--- config.mk ---
export PLATFORM = ihp-sg13g2
export DESIGN_NAME = gpu_dispatcher
export DESIGN_NICKNAME = d
export VERILOG_FILES = /design/src/rtl/gpu_pkg.sv /design/src/rtl/gpu_dispatcher_lowest_idle_picker.sv /design/src/rtl/gpu_dispatcher.sv
export SDC_FILE = /design/constraint.sdc
export NUM_CORES = 1
export LEC_CHECK = 0
export BUFFER_PORTS_ARGS = -buffer_cell sg13g2_buf_1
export CAP_MARGIN = 20
export CORE_UTILIZATION = 46
export CTS_BUF_LIST = sg13g2_buf_4 sg13g2_buf_8 sg13g2_buf_16
export CTS_CLUSTER_DIAMETER = 150
export DETAILED_ROUTE_END_ITERATION = 10
export GPL_TIMING_DRIVEN = 0
export PLACE_DENSITY = 0.66
export SYNTH_ARGS = -nofsm -noshare
export SYNTH_HDL_FRONTEND = slang
export SYNTH_SLANG_ARGS = --single-unit
--- constraint.sdc ---
create_clock -name clk -period 1.9 [get_ports clk]
set_clock_uncertainty 0.05 [all_clocks]
set_input_delay 0.57 -clock clk [delete_from_list [all_inputs] [get_ports clk]]
set_output_delay 0.57 -clock clk [all_outputs]
set_load 0.1 [all_outputs]
--- src/rtl/gpu_pkg.sv ---
// Shared types and default constants for the kernel-launch dispatcher.
//   dispatch_state_t           : top-level sequencing states
//   DEFAULT_TC_W               : default width of thread counts and block IDs
//   DEFAULT_THREADS_PER_BLOCK  : default block size (power of two)
package gpu_pkg;

    typedef enum logic [1:0] {
        IDLE,
        RUN,
        DONE
    } dispatch_state_t;

    localparam int DEFAULT_TC_W              = 8;
    localparam int DEFAULT_THREADS_PER_BLOCK = 4;

endpackage

--- src/rtl/gpu_dispatcher_lowest_idle_picker.sv ---
// Combinational priority encoder: finds the lowest-index idle core.
//   idle  : one bit per core, 1 = core can accept a block
//   valid : at least one core is idle
//   idx   : index of the lowest-numbered idle core (0 when none)
module lowest_idle_picker
    import gpu_pkg::*;
#(
    parameter int NUM_CORES = 2,
    parameter int IDX_W     = 1
) (
    input  logic [NUM_CORES-1:0] idle,
    output logic                 valid,
    output logic [IDX_W-1:0]     idx
);

    // Scanning from the top down lets the lowest idle index win.
    always_comb begin
        valid = 1'b0;
        idx   = '0;
        for (int i = NUM_CORES - 1; i >= 0; i--) begin
            if (idle[i]) begin
                valid = 1'b1;
                idx   = IDX_W'(i);
            end
        end
    end

endmodule

--- src/rtl/gpu_dispatcher.sv ---
// Kernel-launch front end: splits a launch into fixed-size blocks, hands
// them to idle cores one per cycle and reports completion.
//   clk, reset        : clock, synchronous active-high reset
//   start             : launch request (sampled in IDLE); also holds DONE
//   thread_count      : total threads of the launch
//   core_start        : per-core one-cycle dispatch pulse
//   core_block_id     : per-core block index, core i at [i*TC_W +: TC_W]
//   core_thread_count : per-core active threads in its block, same packing
//   core_done         : per-core one-cycle retire pulse
//   done              : all blocks retired; held until start is low
module gpu_dispatcher
    import gpu_pkg::*;
#(
    parameter int NUM_CORES         = 2,
    parameter int THREADS_PER_BLOCK = DEFAULT_THREADS_PER_BLOCK,
    parameter int TC_W              = DEFAULT_TC_W
) (
    input  logic                      clk,
    input  logic                      reset,
    input  logic                      start,
    input  logic [TC_W-1:0]           thread_count,
    output logic [NUM_CORES-1:0]      core_start,
    output logic [NUM_CORES*TC_W-1:0] core_block_id,
    output logic [NUM_CORES*TC_W-1:0] core_thread_count,
    input  logic [NUM_CORES-1:0]      core_done,
    output logic                      done
);

    localparam int LOG2_TPB = $clog2(THREADS_PER_BLOCK);
    localparam int IDX_W    = (NUM_CORES > 1) ? $clog2(NUM_CORES) : 1;
    // One extra bit so block counts never wrap.
    localparam int CNT_W    = TC_W + 1;

    dispatch_state_t      state_reg;
    logic [TC_W-1:0]      tc_reg;
    logic [CNT_W-1:0]     total_reg;
    logic [CNT_W-1:0]     dispatched_reg;
    logic [CNT_W-1:0]     retired_reg;
    logic [NUM_CORES-1:0] busy_reg;
    logic [NUM_CORES-1:0] core_start_reg;
    logic [TC_W-1:0]      block_id_reg  [NUM_CORES];
    logic [TC_W-1:0]      block_cnt_reg [NUM_CORES];
    logic                 done_reg;

    logic [NUM_CORES-1:0] idle_vec;
    logic                 pick_valid;
    logic [IDX_W-1:0]     pick_idx;
    logic                 dispatch_now;
    logic [NUM_CORES-1:0] pick_onehot;
    logic [CNT_W-1:0]     total_next;
    logic [TC_W-1:0]      last_cnt;
    logic [TC_W-1:0]      blk_cnt_next;
    logic [NUM_CORES-1:0] retire_mask;
    logic [CNT_W-1:0]     retire_cnt;

    // Dispatch choice uses the registered busy vector, so a core retiring
    // this cycle is only eligible again next cycle.
    assign idle_vec = ~busy_reg;

    lowest_idle_picker #(
        .NUM_CORES (NUM_CORES),
        .IDX_W     (IDX_W)
    ) u_picker (
        .idle  (idle_vec),
        .valid (pick_valid),
        .idx   (pick_idx)
    );

    // Ceiling division of the thread count by the block size.
    assign total_next   = (CNT_W'(thread_count) + CNT_W'(THREADS_PER_BLOCK - 1)) >> LOG2_TPB;
    // Threads left over for the final block (1..THREADS_PER_BLOCK).
    assign last_cnt     = tc_reg - TC_W'((total_reg - CNT_W'(1)) << LOG2_TPB);
    assign blk_cnt_next = (dispatched_reg == total_reg - CNT_W'(1)) ? last_cnt
                                                                   : TC_W'(THREADS_PER_BLOCK);
    assign dispatch_now = (state_reg == RUN) && pick_valid && (dispatched_reg < total_reg);
    assign pick_onehot  = dispatch_now ? (NUM_CORES'(1) << pick_idx) : '0;

    // Retire pulses on idle cores are spurious and dropped here.
    assign retire_mask = core_done & busy_reg;

    always_comb begin
        retire_cnt = '0;
        for (int i = 0; i < NUM_CORES; i++) begin
            retire_cnt = retire_cnt + CNT_W'(retire_mask[i]);
        end
    end

    always_ff @(posedge clk) begin
        if (reset) begin
            state_reg      <= IDLE;
            tc_reg         <= '0;
            total_reg      <= '0;
            dispatched_reg <= '0;
            retired_reg    <= '0;
            busy_reg       <= '0;
            core_start_reg <= '0;
            done_reg       <= 1'b0;
            for (int i = 0; i < NUM_CORES; i++) begin
                block_id_reg[i]  <= '0;
                block_cnt_reg[i] <= '0;
            end
        end else begin
            core_start_reg <= '0;
            case (state_reg)
                IDLE: begin
                    done_reg <= 1'b0;
                    if (start) begin
                        tc_reg         <= thread_count;
                        total_reg      <= total_next;
                        dispatched_reg <= '0;
                        retired_reg    <= '0;
                        busy_reg       <= '0;
                        if (total_next == '0) begin
                            state_reg <= DONE;
                            done_reg  <= 1'b1;
                        end else begin
                            state_reg <= RUN;
                        end
                    end
                end
                RUN: begin
                    if (retired_reg == total_reg) begin
                        state_reg <= DONE;
                        done_reg  <= 1'b1;
                    end else begin
                        retired_reg <= retired_reg + retire_cnt;
                        busy_reg    <= (busy_reg & ~core_done) | pick_onehot;
                        if (dispatch_now) begin
                            core_start_reg[pick_idx] <= 1'b1;
                            block_id_reg[pick_idx]   <= dispatched_reg[TC_W-1:0];
                            block_cnt_reg[pick_idx]  <= blk_cnt_next;
                            dispatched_reg           <= dispatched_reg + CNT_W'(1);
                        end
                    end
                end
                DONE: begin
                    if (!start) begin
                        state_reg <= IDLE;
                        done_reg  <= 1'b0;
                    end
                end
                default: state_reg <= IDLE;
            endcase
        end
    end

    assign core_start = core_start_reg;
    assign done       = done_reg;

    generate
        for (genvar gi = 0; gi < NUM_CORES; gi++) begin : g_pack
            assign core_block_id[gi*TC_W +: TC_W]     = block_id_reg[gi];
            assign core_thread_count[gi*TC_W +: TC_W] = block_cnt_reg[gi];
        end
    endgenerate

endmodule

# After elaboration in Yosys (flattened, before gate mapping)
# Memories as Yosys holds them, arrays and structs flattened.
# Cells that the tools add are included.
[op_classes]
addsub = 6
n_lt_le_gt_ge = 3
n_eq_ne = 9
n_shift = 1
mux = 39
bitwise = 7
reduce_logical = 15
[ops]
columns = ["operator", "n"]
rows = [
  ["9-bit two-way mux", 4],
  ["9-bit one-hot mux with 2 select lines", 2],
  ["8-bit two-way mux", 3],
  ["1-bit two-way mux", 19],
  ["8-bit OR reduction", 2],
  ["2-bit two-way mux", 7],
  ["8-bit by 2-bit adder with 9-bit output, second input constant", 1],
  ["9-bit by 1-bit adder with 9-bit output, second input constant", 1],
  ["9-bit by 2-bit adder with 9-bit output", 1],
  ["9-bit by 7-bit equality test with 1-bit output", 1],
  ["9-bit equality test", 1],
  ["9-bit logical NOT", 1],
  ["9-bit by 7-bit < comparator with 1-bit output", 1],
  ["3-bit AND reduction", 3],
  ["2-bit != test, second input constant", 4],
  ["7-bit by 1-bit subtractor with 8-bit output, second input constant", 1],
  ["8-bit subtractor", 1],
  ["2-bit one-hot mux with 3 select lines", 1],
  ["2-bit AND", 2],
  ["2-bit inverter", 2],
  ["2-bit one-hot mux with 2 select lines", 1],
  ["4-bit AND reduction", 1],
  ["4-bit OR reduction", 1],
  ["1-bit logical AND", 3],
  ["other kinds (15)", 16],
]
[totals]
reg_bits = 40
ram_bits = 32
out_inout_bits = 35
elab_cells = 90
memories = 2
[mem_list]
columns = ["memory", "words", "word_bits", "rd", "rd_ports_with_merged_regs", "write_ports", "line", "rtl"]
rows = [
  ["block_cnt_reg", 2, 8, 2, 0, 2, "gpu_dispatcher.sv:42", "logic [TC_W-1:0] block_cnt_reg [NUM_CORES];"],
  ["block_id_reg", 2, 8, 2, 0, 2, "gpu_dispatcher.sv:41", "logic [TC_W-1:0] block_id_reg [NUM_CORES];"],
]

# Longest topological paths before layout
[depth]
word_depth = 12
depth_mapped = 11

# By module
# From an unflattened synthesis, not the netlist that was laid out.
[hier_totals]
hier_cells = 500
hier_area_um2 = 7645.7
[by_module_without_submodules]
columns = ["mod", "n_inst", "cells_each", "area_per_inst_um2", "seq_area_each_um2"]
rows = [
  ["gpu_dispatcher", 1, 498, 7627.5, 3527.2],
  ["lowest_idle_picker", 1, 2, 18.1, 0.0],
]

# Least setup slack after synthesis
# Ideal clock, no wire load.
[synth_timing]
path_type = "input-to-reg"
from = "input core_done[1]"
to = "register retired_reg[5]"
setup_ps = 124
t_arrival_ps = 1316
t_required_ps = 1726
path_slack_ps = 410
cell_stages = 7
path_buffers = 0
path_cell_list = "nand2_1 -> a21oi_1 -> nand2_1 -> a21oi_1 -> nand4_1 -> xor2_1 -> nor2_1"
[synth_between]
elab_chain_cells = 5
[synth_rtl]
columns = ["element", "line", "rtl"]
rows = [
  ["from (decl)", "gpu_dispatcher.sv:25", "input logic [NUM_CORES-1:0] core_done,"],
  ["2-bit AND", "gpu_dispatcher.sv:79", "assign retire_mask = core_done & busy_reg;"],
  ["1-bit by 1-bit adder with 2-bit output", "gpu_dispatcher.sv:84", "retire_cnt = retire_cnt + CNT_W'(retire_mask[i]);"],
  ["9-bit by 2-bit adder with 9-bit output", "gpu_dispatcher.sv:126", "retired_reg <= retired_reg + retire_cnt;"],
  ["9-bit two-way mux", "gpu_dispatcher.sv:122", "if (retired_reg == total_reg) begin"],
  ["9-bit one-hot mux with 2 select lines", "gpu_dispatcher.sv:104", "case (state_reg)"],
  ["to (signal assigned)", "gpu_dispatcher.sv:126", ""],
  ["to (decl)", "gpu_dispatcher.sv:38", "logic [CNT_W-1:0] retired_reg;"],
]
# No other way between the ends. The select of a mux whose other input is x is not followed.
# A chain may end at the register's enable or synchronous reset.

==> impl_results.md <==
- Tightest Pin Transition: 0.436 ns
- Library cells used by synthesis: 35
- Hold_sp: block_id_reg[0][7]
- Synth-to-layout area growth: 25.3%
- Period utilization: 95.1%
- Row cnt: 34
- Violated checks: max-fanout violations
- Synth Area per Inst: 15.3 um2
- DP Area: 0.00890 mm2
- Cell area after layout: 0.00984 mm2
- Clock root buffer: buf_4
- First-pass GRT wire length: 25.6 mm
- CP arrival: 2.09 ns
- Fraction of layout cells with a size suffix above 1: under 10%
- Fin crit period: 1.81 ns
- Ranking of synthesized cells by area: dfrbpq_1 (45%), nand2_1 (6.5%), o21ai_1 (4.6%), nor2_1 (3.6%), xnor2_1 (3.5%)
- Initial Utilization: 47.0%
- Reg2reg start: total_reg[5]
- Worst setup EP type: register
- Leak pwr: 485 nW
- Pwr Density: roughly 520 mW/mm2
- DRC violations left: 0
- Most used DFF post-synth: dfrbpq_1
- Maximum ir drop on the vdd rail: 4360 uV
- Critical path peak fanout: 8
- Reg2Reg Depth: 13
- Top-count cell post-synth: dfrbpq_1
- Worst hold path type: reg -> reg
- Hpwl dp: 12.5 mm
- CTS hold repair buffers: 0
- Pin count of the biggest net entering global routing: 17
- Worst path required time: 2.18 ns
- Wire per inst: 23.6 um
- DRT antenna net count: 0
- Hold-critical path depth: 2
- Total power: 5.12 mW
- Clk buf depth: 2
- Synthesis warning total: 1
- TritonCTS clock tree: built
- Filler cells: 910
- Slew Viols, Final: 0
- GPL Wtd Cong: approximately 0.5
- Boundary pin count: 48
- Fmax: about 550 MHz
- Fin. Hold Viols: 0
- Reg2reg setup slack: 0.09 ns
- Fin nets: 695
- Delay-heaviest family, CP: buffers and inverters
- Vias in the first global route: a little under 4000
- Die width: 166 um
- Commonest cells post-synth: dfrbpq_1 (72), nand2_1 (70), o21ai_1 (40)
- Num CTS Buffers: 17
- # Taps: 0
- Core area: 0.0167 mm2
- Post-synthesis sequential area ratio: 44.9%
- DRT iter0 DRCs: around 230
- H-Tree Depth: 4
- Via count: 3932
- Die height: roughly 170 um
- Max cap viols: 0
- Status: finished, violations left
- Setup crit start kind: register
- Cell taking the most area after synthesis: dfrbpq_1
- Gr usage total: between 8 and 9%
- WL final: 16.3 mm
- Clk Latency, worst-skew pair: 0.46 ns
- Clock sink total: between 70 and 80
- WHS: roughly 0.22 ns
- Routed vias/inst: 5.72
- Critical path class: reg -> reg
- Reg-to-Reg End: block_cnt_reg[0][5]
- Final setup violating endpoints: 0
- Hold endpoint: block_id_reg[0][7]
- Buffers and inverters on the worst path: 8
- Grt total ovfl: 0
- Die area: 0.0274 mm2
- Port bufs: 46
- Post-synthesis cell count: 513
- Reg clk slew, reported paths: approximately 0.030 ns
- CP startpoint: total_reg[5]
- TritonRoute pass-1 iters: 4
- Initial antenna violation count: 0
- Antenna cells: 0
- Rel. slew slack: between 80% and 90%
- Max-fanout violation count: 1
- Critical-path cell list: buf_8 > buf_4 > inv_1 > a221oi_1 > and3_1 > a221oi_1 > buf_2 > nor3_2 > buf_4 > buf_4 > buf_8 > buf_8 > mux2_1
- #FFs+latches synth: 72
- CP max-delay cell: dfrbpq_1
- Synthesized area: around 0.0078 mm2
- Slowest cell delay on critical path: 0.19 ns
- Synth top area share: 44.9%
==> cell type report <==
class / instances / area [um2] / share of cell area, %
Buffer: 44 / 524 / 5.33
Clock buffer: 17 / 740 / 7.53
Clock inverter: 8 / 43.5 / 0.443
Inverter: 24 / 131 / 1.33
Multi-Input combinational cell: 371 / 3680 / 37.4
Sequential cell: 72 / 3530 / 35.9
Tie cell: 72 / 523 / 5.31
Timing Repair Buffer: 80 / 666 / 6.77
==> power by group <==
group / switching (mW) / internal (mW)
logic: 0.626 / 0.441
clock network: 0.541 / 1.30
registers: 0.0439 / 2.17
==> routing by layer <==
layer	track usage, %	wire length (um)
Metal4	0.445	764
Metal2	20.1	8170
Metal5	0	48
Metal3	13.1	7280
==> cell families (layout without fill, tap and decap cells) <==
| logic type | after synthesis | count (layout) | share of synthesized area (%) |
|---|---|---|---|
| mux | 13 | 13 | 3.01 |
| xor+xnor | 32 | 32 | 5.92 |
| buf+inv | 69 | 173 | 8.25 |
| flops | 72 | 72 | 44.9 |
| other cells | 1 | 72 | 0.0925 |
| compound gates | 88 | 88 | 11.2 |
| simple gates | 238 | 238 | 26.6 |
==> worst max path at each step <==
stage	to	slack (ns)	cells past startpoint
after floorplan	retired_reg[5]	0.41	7
after global placement	retired_reg[8]	0.17	8
after detailed placement	block_cnt_reg[0][5]	-0.30	13
after CTS	block_cnt_reg[1][6]	0.02	11
after global routing	block_id_reg[0][6]	-0.008	13
final	block_cnt_reg[0][5]	0.09	13
==> layout by cell type (no fill, tap or decap), types with 19 or more instances in the layout <==
cell | netlist | routed
nor2_1 | 39 | 39
dfrbpq_1 | 72 | 72
a21oi_1 | 30 | 30
nand2_1 | 70 | 70
tiehi | 1 | 72
buf_1 | 20 | 84
inv_1 | 24 | 32
nor2b_1 | 21 | 19
xnor2_1 | 19 | 19
o21ai_1 | 40 | 40
nor3_1 | 20 | 19
==> repair_timing <==
item                       CTS  global route
setup endpoints to repair   21            36
setup buffers                2             4
pin swaps                    2             5
gates resized for setup     13            17
==> tightest hold or removal path: stages (launching register included) <==
cell	delay, ns
dfrbpq_1	0.18
inv_1	0.03
nor3_1	0.03
==> metrics by stage <==
| stage | setup slack [ns] | setup TNS (ns) | std cells | utilization [%] |
|---|---|---|---|---|
| 2_1_floorplan | 0.410 | 0 | 584 | - |
| 3_3_place_gp | 0.174 | 0 | 630 | 52.0 |
| 3_5_place_dp | -0.296 | -3.92 | 658 | 53.2 |
| 4_1_cts | 0.0201 | 0 | 685 | 58.2 |
| 5_1_grt | -0.00802 | -0.00802 | 688 | 58.8 |
| 6_report | 0.0939 | 0 | 688 | 58.8 |
Power figures use the tool's default switching activity.
